$ cat src/rtl/banderas_pkg.sv
// Shared definitions for the NZCV flag consumer: condition codes, trap FSM
// states, ALU add/sub group selector and NZCV bit positions.
package banderas_pkg;

  typedef enum logic [3:0] {
    CC_EQ  = 4'h0,
    CC_NE  = 4'h1,
    CC_CS  = 4'h2,
    CC_CC  = 4'h3,
    CC_MI  = 4'h4,
    CC_PL  = 4'h5,
    CC_VS  = 4'h6,
    CC_VC  = 4'h7,
    CC_HI  = 4'h8,
    CC_LS  = 4'h9,
    CC_GE  = 4'hA,
    CC_LT  = 4'hB,
    CC_GT  = 4'hC,
    CC_LE  = 4'hD,
    CC_AL  = 4'hE,
    CC_RSV = 4'hF
  } cond_e;

  typedef enum logic [1:0] {
    ST_IDLE   = 2'd0,
    ST_REQ    = 2'd1,
    ST_ESPERA = 2'd2
  } trap_st_e;

  // sel[2:1] value of the add/sub group; only these ops produce a valid V
  localparam logic [1:0] SEL_ADDSUB = 2'b00;

  localparam int IDX_N = 3;
  localparam int IDX_Z = 2;
  localparam int IDX_C = 1;
  localparam int IDX_V = 0;

endpackage

$ cat src/rtl/banderas_cond_evaluador_cond.sv
// Purely combinational condition evaluator: NZCV flags + 4-bit condition
// field -> conditional-execute enable.
module evaluador_cond
  import banderas_pkg::*;
(
  input  logic [3:0] i_flags,
  input  logic [3:0] i_cond,
  output logic       o_ejecutar
);

  logic w_n, w_z, w_c, w_v;

  assign w_n = i_flags[IDX_N];
  assign w_z = i_flags[IDX_Z];
  assign w_c = i_flags[IDX_C];
  assign w_v = i_flags[IDX_V];

  // Decode the condition field against the selected flags
  always_comb begin
    o_ejecutar = 1'b0;
    case (cond_e'(i_cond))
      CC_EQ:   o_ejecutar = w_z;
      CC_NE:   o_ejecutar = ~w_z;
      CC_CS:   o_ejecutar = w_c;
      CC_CC:   o_ejecutar = ~w_c;
      CC_MI:   o_ejecutar = w_n;
      CC_PL:   o_ejecutar = ~w_n;
      CC_VS:   o_ejecutar = w_v;
      CC_VC:   o_ejecutar = ~w_v;
      CC_HI:   o_ejecutar = w_c & ~w_z;
      CC_LS:   o_ejecutar = ~w_c | w_z;
      CC_GE:   o_ejecutar = (w_n == w_v);
      CC_LT:   o_ejecutar = (w_n != w_v);
      CC_GT:   o_ejecutar = ~w_z & (w_n == w_v);
      CC_LE:   o_ejecutar = w_z | (w_n != w_v);
      CC_AL:   o_ejecutar = 1'b1;
      default: o_ejecutar = 1'b0;
    endcase
  end

endmodule

$ cat src/rtl/banderas_cond.sv
// banderas_cond: NZCV status register, condition evaluation, overflow trap
// request/acknowledge handshake and saturating overflow event counter.
// Optional macro BANDERAS_BYPASS_EN: forwards the incoming flags to the
// condition evaluator when they are being written in the same cycle.
module banderas_cond
  import banderas_pkg::*;
#(
  parameter int CONT_W = 8
) (
  input  logic              i_clk,
  input  logic              i_rst_n,
  input  logic              i_flag_n,
  input  logic              i_flag_z,
  input  logic              i_flag_c,
  input  logic              i_flag_v,
  input  logic [2:0]        i_sel,
  input  logic              i_flags_we,
  input  logic [3:0]        i_cond,
  output logic              o_ejecutar,
  output logic [3:0]        o_nzcv,
  input  logic              i_trap_en,
  output logic              o_trap_req,
  input  logic              i_trap_ack,
  output logic              o_trap_perdido,
  input  logic              i_cnt_clr,
  output logic [CONT_W-1:0] o_cnt_v
);

  logic [3:0]        r_nzcv;
  logic [CONT_W-1:0] r_cnt_v;
  logic              r_perdido;
  logic              r_pend;
  trap_st_e          r_state;
  trap_st_e          w_state_next;
  logic              w_pend_next;
  logic              w_v_eff;
  logic              w_ov_evt;
  logic              w_trap_evt;
  logic [3:0]        w_flags_in;
  logic [3:0]        w_eval_flags;

  // V is only meaningful for add/sub; logic ops clear it
  assign w_v_eff    = i_flag_v & (i_sel[2:1] == SEL_ADDSUB);
  assign w_flags_in = {i_flag_n, i_flag_z, i_flag_c, w_v_eff};
  assign w_ov_evt   = i_flags_we & w_v_eff;
  assign w_trap_evt = w_ov_evt & i_trap_en;

`ifdef BANDERAS_BYPASS_EN
  assign w_eval_flags = i_flags_we ? w_flags_in : r_nzcv;
`else
  assign w_eval_flags = r_nzcv;
`endif

  evaluador_cond u_eval (
    .i_flags    (w_eval_flags),
    .i_cond     (i_cond),
    .o_ejecutar (o_ejecutar)
  );

  // Architectural flag register
  always_ff @(posedge i_clk or negedge i_rst_n) begin
    if (!i_rst_n)        r_nzcv <= 4'b0000;
    else if (i_flags_we) r_nzcv <= w_flags_in;
  end

  // Saturating overflow counter; clear wins over a same-cycle event
  always_ff @(posedge i_clk or negedge i_rst_n) begin
    if (!i_rst_n)                              r_cnt_v <= '0;
    else if (i_cnt_clr)                        r_cnt_v <= '0;
    else if (w_ov_evt && (r_cnt_v != '1))      r_cnt_v <= r_cnt_v + 1'b1;
  end

  // Sticky lost-trap flag; a new loss wins over a same-cycle clear
  always_ff @(posedge i_clk or negedge i_rst_n) begin
    if (!i_rst_n)                                   r_perdido <= 1'b0;
    else if (w_trap_evt && (r_state != ST_IDLE))    r_perdido <= 1'b1;
    else if (i_cnt_clr)                             r_perdido <= 1'b0;
  end

  // Trap FSM state register plus a one-deep pending slot for an event that
  // arrives on the ESPERA->IDLE transition
  always_ff @(posedge i_clk or negedge i_rst_n) begin
    if (!i_rst_n) begin
      r_state <= ST_IDLE;
      r_pend  <= 1'b0;
    end else begin
      r_state <= w_state_next;
      r_pend  <= w_pend_next;
    end
  end

  // Trap FSM next-state logic (4-phase req/ack)
  always_comb begin
    w_state_next = r_state;
    w_pend_next  = r_pend;
    case (r_state)
      ST_IDLE: begin
        w_pend_next = 1'b0;
        if (w_trap_evt || r_pend) w_state_next = ST_REQ;
      end
      ST_REQ: begin
        if (i_trap_ack) w_state_next = ST_ESPERA;
      end
      ST_ESPERA: begin
        if (!i_trap_ack) begin
          w_state_next = ST_IDLE;
          w_pend_next  = w_trap_evt;
        end
      end
      default: w_state_next = ST_IDLE;
    endcase
  end

  assign o_nzcv         = r_nzcv;
  assign o_cnt_v        = r_cnt_v;
  assign o_trap_perdido = r_perdido;
  assign o_trap_req     = (r_state == ST_REQ);

endmodule
$ cat config.mk
export PLATFORM = ihp-sg13g2
export DESIGN_NAME = banderas_cond
export DESIGN_NICKNAME = d
export VERILOG_FILES = /design/src/rtl/banderas_pkg.sv /design/src/rtl/banderas_cond_evaluador_cond.sv /design/src/rtl/banderas_cond.sv
export SDC_FILE = /design/constraint.sdc
export NUM_CORES = 1
export LEC_CHECK = 0
export BUFFER_PORTS_ARGS = -buffer_cell sg13g2_buf_2
export CORE_MARGIN = 25
export CORE_UTILIZATION = 37
export DETAILED_ROUTE_END_ITERATION = 10
export PLACE_DENSITY_LB_ADDON = 0.08
export SYNTH_ARGS = -nofsm -noshare
export SYNTH_HDL_FRONTEND = slang
export SYNTH_SLANG_ARGS = --single-unit
$ cat constraint.sdc
create_clock -name i_clk -period 1.3 [get_ports i_clk]
set_clock_uncertainty 0.15 [all_clocks]
set_input_delay 0.26 -clock i_clk [delete_from_list [all_inputs] [get_ports i_clk]]
set_output_delay 0.26 -clock i_clk [all_outputs]
set_load 0.01 [all_outputs]
# Word-level counts from Yosys, hierarchy flattened
# Cells that the tools add are included.
# totals
ff_bits	16
inputBits	17
out_inout_bits	15
word_cells	62
# classes
n_addsub	1
n_eq_ne	22
mux	11
bitwise	11
reduce_logical	12
# op_table
operator	count
equality test 4 bit, second input constant	7
equality test 4 x 3 -> 1 bit, second input constant	4
two-way mux 8 bit	2
case mux 1 bit (15 select lines)	1
adder 8 x 1 -> 8 bit, second input constant	1
equality test 4 x 2 -> 1 bit, second input constant	2
inequality test 8 bit, second input constant	1
nonzero test 2 bit	4
two-way mux 2 bit	3
case mux 2 bit (3 select lines)	1
AND 1 bit	5
equality test 4 x 1 -> 1 bit, second input constant	1
zero test 2 bit	2
zero test 4 bit	1
inequality test 2 bit, second input constant	2
NOT 1 bit	4
two-way mux 1 bit	3
AND reduction 3 bit	1
equality test 2 x 1 -> 1 bit, second input constant	1
equality test 2 bit, second input constant	1
logical AND 1 bit	2
inequality test 2 x 1 -> 1 bit, second input constant	1
bitwise OR 1 bit	2
case mux 1 bit (2 select lines)	1
4 further kinds	4

# Depth between registers and ports, before layout
# Gate-level depths: netlist (run 1).
# depth
word_depth	7
mapped_depth	6
ltp_nobuf	5

# Hierarchy
# A second synthesis (run 1) with hierarchy kept.
# hier_totals
cells_unflattened	95
area_unflattened_um2	1545.8
# by_module_without_submodules
mod	n_inst	cells_per_inst	area_each_um2	seq_area_each_um2
banderas_cond	1	81	1407.9	783.8
evaluador_cond	1	14	137.9	0.0

# Worst setup path before layout (run 1)
# Ideal clock, no wire load.
# synth_path
path_kind	in2reg
startpoint	input port i_sel[1]
endpoint	register r_cnt_v[5], in the netlist o_cnt_v[5]
setup_ps	116
arrival_time_ps	928
t_required_ps	1034
slack_ps	106
stages	6
path_buffers	1
cell_sequence	nor2_2 > and4_1 > buf_8 > nand4_1 > mux2_1 > and2_1
# synth_between
elab_chain_cells	5
# synth_lines
element	line_no	rtl
start, declared	banderas_cond.sv:16	input logic [2:0] i_sel,
zero test 2 bit	banderas_cond.sv:43	assign w_v_eff = i_flag_v & (i_sel[2:1] == SEL_ADDSUB);
AND 1 bit	banderas_cond.sv:43	
AND 1 bit	banderas_cond.sv:45	assign w_ov_evt = i_flags_we & w_v_eff;
logical AND 1 bit	banderas_cond.sv:70	else if (w_ov_evt && (r_cnt_v != '1)) r_cnt_v <= r_cnt_v + 1'b1;
nonzero test 2 bit (no line)	--	
end signal, assigned	banderas_cond.sv:70	
end, declared	banderas_cond.sv:30	logic [CONT_W-1:0] r_cnt_v;
# No other way between the ends.
# A chain may end at the register's enable or synchronous reset.

# Worst setup path in the final report (run 1)
# layout_path
startpoint	register r_nzcv[0], in the netlist o_nzcv[0]
endpoint	output port o_ejecutar
# layout_between
elab_chain_cells	3
elab_cells_between_ends	6
classes_between	eq/ne: 2; mux: 1; bitwise: 3
# layout_lines
element	line_no	rtl
start, declared	banderas_cond.sv:29	logic [3:0] r_nzcv;
start signal, assigned	banderas_cond.sv:63	else if (i_flags_we) r_nzcv <= w_flags_in;
inequality test 1 bit / equality test 1 bit (equally long branches)	--	
bitwise OR 1 bit / AND 1 bit (equally long branches)	banderas_cond_evaluador_cond.sv:35, banderas_cond_evaluador_cond.sv:34	
case mux 1 bit (15 select lines) (*)	banderas_cond_evaluador_cond.sv:21	case (cond_e'(i_cond))
end, declared	banderas_cond.sv:19	output logic o_ejecutar,
# Mark *: on every way between the ends. The rest lies on a longest branch, timed or not.

==> metrics, run 1 <==
RSZ-0062 raised after global routing=yes; Worst VDD drop=4.35 mV; CP endpoint=o_ejecutar; number of diodes=0; fillers=228; area grow syn2layout=23.3%; Post-DRT Antenna Nets=0; crit start category=flop; number of global-route vias before repair=743; Max FO, Critical Path=2; WL Metal4=30 um; clock share of power=17.4%; most numerous cell in the Yosys netlist=dfrbpq_1; critical path endpoint category=primary output; critical setup path kind=flop to primary output; total track usage=3.61%; post-synthesis instance total=89; DR WL Metal3=1.38 mm; synth cell count leaders=16 x dfrbpq_1, 9 x o21ai_1, 8 x nand2_1; drt initial violations=51; clock latency on the worst-skew pair=0.18 ns; Worst Tran Pin Value=0.235 ns; NetSw=0.189 mW; Setup TNS Final=-0.0951 ns; final setup violation count=1; CTS H-tree lvls=2; Initial Util=39.8%; r2r endpoint=o_cnt_v[6]; pins over their fanout limit=0; Seq/Total Area, Yosys=51.4%; crit-path cells=xor2_1, o21ai_1, o21ai_1, o21ai_1, xor2_1, buf_2; clock tree sinks=16; number of tapcells=0; Critical-path top delay cell=dfrbpq_1; TritonCTS Buffers=5; synthesized net count=106; path category of the worst min-delay check=input pin to flop; Leakage Power=131 nW; reg2reg setup slack=0.24 ns; DR vias=720; min Tclk post-route=1.40 ns; site row count=16; top post-synthesis cells by area=dfrbpq_1 51%, mux2_1 5.9%, o21ai_1 5.4%; sequential share of power=70.4%; fin worst setup slack=-0.0951 ns; Chip Width=114 um; Max Cap Viol=0; Max Slew Vio Count=0; pwr dens=555 mW/mm^2; leading area contributor after synthesis=dfrbpq_1; Placer Congestion=0.536; Worst Path Arrival=0.99 ns; status=finished with violations; port bufs=30; Crit path required time=0.89 ns; routed vias/inst=5.50; CTS tree=done; DRC violations left=0; IO Count=32; Bufs on Longest Clock Path=2; FMAX=717 MHz; Switching Fraction=18.1%; Logic pwr share=12.2%; Clock Pin Slew Worst Setup and Hold Paths=0.05 ns; CP Launch Point=o_nzcv[0]; Synth cell types=21; share of post-route cells with drive strength above 1=29.0%; Reg-to-Reg Start=o_cnt_v[0]; Die H=114 um; WP depth=6; Top Family by Delay on Critical Path=compound AO/OA/AOI/OAI gates; Wirelength per Cell=24.5 um; final worst path period share=107%; Syn Area/Cell=17.1 um^2; Primary FF master, synth=dfrbpq_1; Total Wirelength=3.21 mm; Max stage delay on crit path=0.19 ns; first-pass GRT wire length=4.90 mm; Final Hold Fails=0; Root Driver=buf_2; top-area cell type share of the netlist area=51.4%; Rel. slew slack=90.6%; worst r2r path cells=4; DRT Metal2 WL=1.80 mm; antenna violations before repair=0; Cell Int Power=0.856 mW; synthesized cell area=0.00153 mm^2; Ys Warns=1; DP Wirelength=2.63 mm; largest net degree at the start of global routing=9; GR Overflow Total=0; #FFs+latches synth=16; core area=0.00383 mm^2; post-layout net count=150; 1st-pass router iterations=4; Die Area=0.0130 mm^2; most frequent CP cell=o21ai_1; failing checks=negative setup slack; CP bufs+invs=1; hold_ws=0.0862 ns
state kept, by name, summed over array words and instances (netlist names):
signal,flops
o_nzcv,4
o_trap_perdido,1
o_cnt_v,8
r_state,2
r_pend,1
per-layer routing:
layer   vias up  share of wire [%]  GRT usage (%)
Metal1      405                  -              -
Metal2      305                 56           9.23
Metal3       10                 43           5.63
Metal4        0               0.94              0
Metal5        -                  0              0
what timing repair did:
action | CTS | global route
gates resized for setup | 1 | 0
hold buffers | 0 | 0
pin swaps | 2 | 3
endpoints found under the setup margin | 1 | 1
setup buffers | 1 | 0
worst min path at each step:
stage | startpoint | to | cells past startpoint
2_1_floorplan | r_pend | r_pend | 2
3_3_place_gp | o_trap_perdido | o_trap_perdido | 2
3_5_place_dp | o_trap_perdido | o_trap_perdido | 2
4_1_cts | i_cnt_clr | o_cnt_v[7] | 2
5_1_grt | i_cnt_clr | o_cnt_v[7] | 2
6_report | i_cnt_clr | o_cnt_v[7] | 2
worst reg2reg max path: stages (launching register included):
cell,delay [ns]
dfrbpq_1,0.21
and4_1,0.20
nand3_1,0.17
nor4_1,0.15
nor3_1,0.07
power by group through the flow:
stage | clock network [mW] | registers [mW] | logic, mW
finish | 0.182 | 0.736 | 0.128
global route | 0.210 | 0.741 | 0.144
CTS | 0.187 | 0.737 | 0.131
detailed placement | 0 | 0.746 | 0.128
global placement | 0 | 0.744 | 0.125
floorplan | 0 | 0.742 | 0.0637
cell type report:
type                       instances  area, um^2  share of cell area, %
clock buffer                       5        45.4                   2.41
inverter                           7        38.1                   2.03
multi-input combinational         65         680                   36.2
sequential                        16         786                   41.8
timing repair buffer              38         332                   17.6
through the flow:
step	setup WS, ns	total power [mW]	cell area (um^2)	std cells	util, %
2_1_floorplan	0.106	0.806	1530	89	-
3_3_place_gp	0.0352	0.868	1830	125	47.6
3_5_place_dp	0.0229	0.874	1830	125	47.6
4_1_cts	-0.117	1.05	1880	131	49.1
5_1_grt	-0.210	1.09	1880	131	49.1
6_report	-0.0951	1.04	1880	131	49.1
logic make-up (layout without fill, tap and decap cells):
family	Yosys count	count (layout)	synth area share [%]
DFF	16	16	51.4
xor gates and xnor gates	3	3	2.85
muxes	6	6	8.44
and+or+nand+nor	40	40	23.4
AOI/OAI and AO/OA	16	16	9.87
buffers and inverters	8	50	4.04
layout by cell type (no fill, tap or decap), types with 6 or more instances in the layout:
cell type and n:
buf_2 36, dfrbpq_1 15, o21ai_1 9, nand2_1 8
nor2_1 7, inv_1 7, buf_1 7, a21oi_1 6
nor3_1 6
Note: power is estimated with default switching activity, not from simulation.
==> run 2: changes to the inputs <==
==> constraint.sdc (replaced) <==
create_clock -name i_clk -period 1.24 [get_ports i_clk]
set_clock_uncertainty 0.15 [all_clocks]
set_input_delay 0.248 -clock i_clk [delete_from_list [all_inputs] [get_ports i_clk]]
set_output_delay 0.248 -clock i_clk [all_outputs]
set_load 0.01 [all_outputs]
==> run 2 against run 1 <==
The flow still finishes with violations (negative setup slack). Worst setup slack lost 0.085 ns. Die area stayed put. Via count down 0.56%. Flip-flop and latch count stayed put. Clock power about the same. Power grew 4.4%. Count of clock-buffer cells in the layout unchanged. Critical path depth unchanged. Combinational power increased by 4%. Global-route usage about the same. Critical path type unchanged. Highest routed layer unchanged.
==> metrics, run 2 (synthesis results as in run 1) <==
status=finished with violations; failing checks=negative setup slack; core area=0.00383 mm^2; CTS tree=done; fin worst setup slack=-0.180 ns; TritonCTS Buffers=5; Setup TNS Final=-0.180 ns; number of diodes=0; DRC violations left=0; worst hold start=i_cnt_clr; critical setup path kind=flop to primary output; Final Total Pwr=1.09 mW; Die H=114 um; antenna violations before repair=0; site row count=16; Max Cap Viol=0; Rel. slew slack=91.2%; Bufs on Longest Clock Path=2; routed vias/inst=5.47; clock latency on the worst-skew pair=0.18 ns; crit start category=flop; final setup violation count=1; worst r2r path cells=4; IO Count=32; placed cell count=126; critical path endpoint category=primary output; post-layout instance count excluding filler cells=131; commonest cells after routing, fill and taps aside=35 x buf_2, 14 x dfrbpq_1, 9 x o21ai_1; Worst Tran Pin Value=0.221 ns; CTS H-tree lvls=2; Reg-to-Reg Start=o_cnt_v[0]; drt initial violations=40; final worst path period share=115%; Crit path required time=0.84 ns; reg2reg setup slack=0.17 ns; area grow syn2layout=23.3%; number of global-route vias before repair=735; min Tclk post-route=1.42 ns; clock tree sinks=16; Worst VDD drop=3.59 mV; 1st-pass router iterations=5; WHS Path Cells=2; path category of the worst min-delay check=input pin to flop; DR vias=716; total track usage=3.58%; GR Overflow Total=0; largest net degree at the start of global routing=9; DP Wirelength=2.70 mm; post-layout net count=150; Wirelength per Cell=24.7 um; first-pass GRT wire length=4.86 mm; Final Hold Fails=0; Placer Congestion=0.537; Hold EP=o_cnt_v[7]; r2r endpoint=o_cnt_v[5]; final core utilization=49.1%; Root Driver=buf_2; Total Wirelength=3.23 mm; Clock Pin Slew Worst Setup and Hold Paths=0.04 ns; Max Slew Vio Count=0; pwr dens=580 mW/mm^2; Chip Width=114 um; FMAX=704 MHz; Initial Util=39.8%; Leakage Power=128 nW; pins over their fanout limit=0; max reg flops=8; commonest non-fill, non-tap cell in the layout=buf_2; Worst Path Arrival=1.02 ns; number of tapcells=0; post-CTS setup buffers=0; Post-DRT Antenna Nets=0; port bufs=30; share of post-route cells with drive strength above 1=29.0%; RSZ-0062 raised after global routing=yes; Max FO, Critical Path=3; Die Area=0.0130 mm^2
-- run 2: cell types whose count changed in the layout (fill, tap and decap cells not counted) --
cell / delta
dfrbpq_1: -1
buf_1: +1
buf_2: -1
dfrbpq_2: +1
-- run 2: report_power, final --
| group | switching (mW) | internal, mW |
|---|---|---|
| clock network | 0.105 | 0.0795 |
| logic | 0.0590 | 0.0743 |
| registers | 0.0290 | 0.744 |
| total | 0.193 | 0.898 |
-- run 2: final cells by class --
cell class	instances	area, um^2
flip-flops and latches	16	787
multi-input cells	65	680
clock buffers	5	45.4
fillers	239	1950
inverters	7	38.1
repair buffers	38	330
-- run 2: worst max-delay path by stage --
stage	slack, ns	end	cells past startpoint	startpoint
5_1_grt	-0.30	o_ejecutar	6	o_nzcv[0]
6_report	-0.18	o_ejecutar	6	o_nzcv[0]
2_1_floorplan	0.06	o_cnt_v[5]	6	i_sel[1]
3_3_place_gp	-0.002	o_ejecutar	6	i_cond[1]
4_1_cts	-0.20	o_ejecutar	6	o_nzcv[0]
3_5_place_dp	-0.05	o_ejecutar	7	i_cond[1]
-- run 2: repair_timing --
item / 4_1_cts / 5_1_grt
setup endpoints to repair: 1 / 1
hold buffers: 0 / 0
resized for setup: 2 / 0
cloned: 0 / 0
-- run 2: worst max-delay path, cell delays in order (launching register included) --
cell and delay, ns:
dfrbpq_2 0.20, xor2_1 0.12, o21ai_1 0.11, o21ai_1 0.07, o21ai_1 0.12, xor2_1 0.13, buf_2 0.10
-- run 2: metal layers --
metal   routed length [um]  up-vias  GRT usage [%]
Metal4                  47        0              0
Metal3                1310       19           5.31
Metal5                   0        -              0
Metal1                   -      404              -
Metal2                1870      293           9.49
-- run 2: per-stage QoR --
step           hold slack (ns)  cell area, um^2  setup WS, ns
2_1_floorplan            0.129             1530        0.0577
5_1_grt                 0.0731             1880        -0.304
4_1_cts                 0.0721             1880        -0.197
3_5_place_dp             0.153             1830       -0.0508
3_3_place_gp             0.141             1830      -0.00226
6_report                0.0715             1880        -0.180
==> run 3: changes to the inputs <==
--- a/config.mk
+++ b/config.mk
@@ -5,9 +5,11 @@
 export SDC_FILE = /design/constraint.sdc
 export NUM_CORES = 1
 export LEC_CHECK = 0
+export ABC_CLOCK_PERIOD_IN_PS = 1240
 export BUFFER_PORTS_ARGS = -buffer_cell sg13g2_buf_2
 export CORE_MARGIN = 25
 export CORE_UTILIZATION = 37
+export CTS_BUF_LIST = sg13g2_buf_16
 export DETAILED_ROUTE_END_ITERATION = 10
 export PLACE_DENSITY_LB_ADDON = 0.08
 export SYNTH_ARGS = -nofsm -noshare
==> run 3 against run 2 <==
The flow still finishes with violations (negative setup slack). Via count down 0.70%. Sequential power up 0.6%. Non-clock buffer count unchanged. Register-to-register slack about the same. Clock power rose to 4.1 times the previous value. Combinational power about the same.
==> metrics, run 3 (synthesis results as in run 1) <==
fillers=224; failing checks=negative setup slack; number of tapcells=0; Max FO, Critical Path=3; site row count=16; port bufs=30; GR Overflow Total=0; number of global-route vias before repair=734; drt initial violations=31; Bufs on Longest Clock Path=2; CP bufs+invs=1; DR vias=711; antenna violations before repair=0; status=finished with violations; Rel. slew slack=91.2%; Die H=114 um; final core utilization=53.8%; Max stage delay on crit path=0.19 ns; FMAX=729 MHz; critical setup path kind=flop to primary output; pins over their fanout limit=0; Chip Width=114 um; final setup violation count=1; clock latency on the worst-skew pair=0.13 ns; final worst path period share=111%; Post-DRT Antenna Nets=0; path category of the worst min-delay check=input pin to flop; routed vias/inst=5.43; post-CTS setup buffers=0; CTS H-tree lvls=2; crit start category=flop; pwr dens=809 mW/mm^2; Critical-path top delay cell=dfrbpq_2; pre-CTS setup slack=-0.0508 ns; commonest non-fill, non-tap cell in the layout=buf_2; Max Cap Viol=0; Worst VDD drop=4.66 mV; Die Area=0.0130 mm^2; RSZ-0062 raised after global routing=yes; max reg flops=8; Root Driver=buf_16; critical path endpoint category=primary output; Placer Congestion=0.537; post-layout net count=150; Crit path required time=0.84 ns; number of diodes=0; Final Hold Fails=0; Total Wirelength=3.24 mm; Max Slew Vio Count=0; Worst Path Arrival=0.97 ns; TritonCTS Buffers=5; clock tree sinks=16; post-layout instance count excluding filler cells=131; most frequent CP cell=o21ai_1; min Tclk post-route=1.37 ns; 1st-pass router iterations=4; Leakage Power=123 nW; core area=0.00383 mm^2; total track usage=3.63%; Wirelength per Cell=24.7 um; IO Count=32; DRC violations left=0; placed cell count=126; area grow syn2layout=35.2%; largest net degree at the start of global routing=9; Clock Pin Slew Worst Setup and Hold Paths=0.02 ns; share of post-route cells with drive strength above 1=29.0%; crit-path cells=xor2_1, o21ai_1, o21ai_1, o21ai_1, xor2_1, buf_2; hold_ws=0.124 ns; CTS tree=done; DP Wirelength=2.70 mm; first-pass GRT wire length=4.90 mm; Top Family by Delay on Critical Path=compound AO/OA/AOI/OAI gates; Worst Tran Pin Value=0.221 ns; Initial Util=39.8%; commonest cells after routing, fill and taps aside=30 x buf_2, 14 x dfrbpq_1, 9 x o21ai_1; fin worst setup slack=-0.132 ns
==> run 3: per-stage QoR <==
stage / power, mW / cell area, um^2 / setup TNS [ns]
after floorplan: 0.845 / 1530 / 0
after global placement: 0.911 / 1830 / -0.00226
after detailed placement: 0.917 / 1830 / -0.0942
after CTS: 1.68 / 2060 / -0.149
after global routing: 1.72 / 2060 / -0.240
final: 1.67 / 2060 / -0.132
==> run 3: repair_timing <==
action | CTS | global route
endpoints found under the setup margin | 1 | 1
hold buffers | 0 | 0
gates resized for setup | 2 | 0
==> run 3: where the power goes <==
group | total [mW] | switching (mW) | internal, mW
clock network | 0.757 | 0.172 | 0.585
logic | 0.134 | 0.0593 | 0.0743
registers | 0.778 | 0.0289 | 0.749
total | 1.67 | 0.260 | 1.41
==> run 3: path summary, 6_finish.rpt <==
check,endpoint,slack (ns),from,cells past startpoint
worst max-delay path,o_ejecutar,-0.13,o_nzcv[0],6
worst min register to register,r_pend,0.16,r_pend,2
min in group asynchronous,o_trap_perdido,0.15,i_rst_n,1
worst max register to register,o_cnt_v[5],0.17,o_cnt_v[0],4
worst min-delay path,o_cnt_v[7],0.12,i_cnt_clr,2
max in group asynchronous,r_state[0],0.51,i_rst_n,2
==> run 3: area by class of cell <==
| cell class | count | area (um^2) | area share (%) |
|---|---|---|---|
| timing repair buffer | 38 | 330 | 16.0 |
| inverter | 7 | 38.1 | 1.85 |
| sequential | 16 | 787 | 38.2 |
| multi-input combinational | 65 | 680 | 33.0 |
| clock buffer | 5 | 227 | 11.0 |
==> run 3: routing by layer <==
metal | up-vias | wire (um) | track usage, %
Metal5 | - | 0 | 0
Metal4 | 0 | 13 | 0
Metal2 | 297 | 1900 | 9.86
Metal1 | 406 | - | -
Metal3 | 8 | 1320 | 5.23
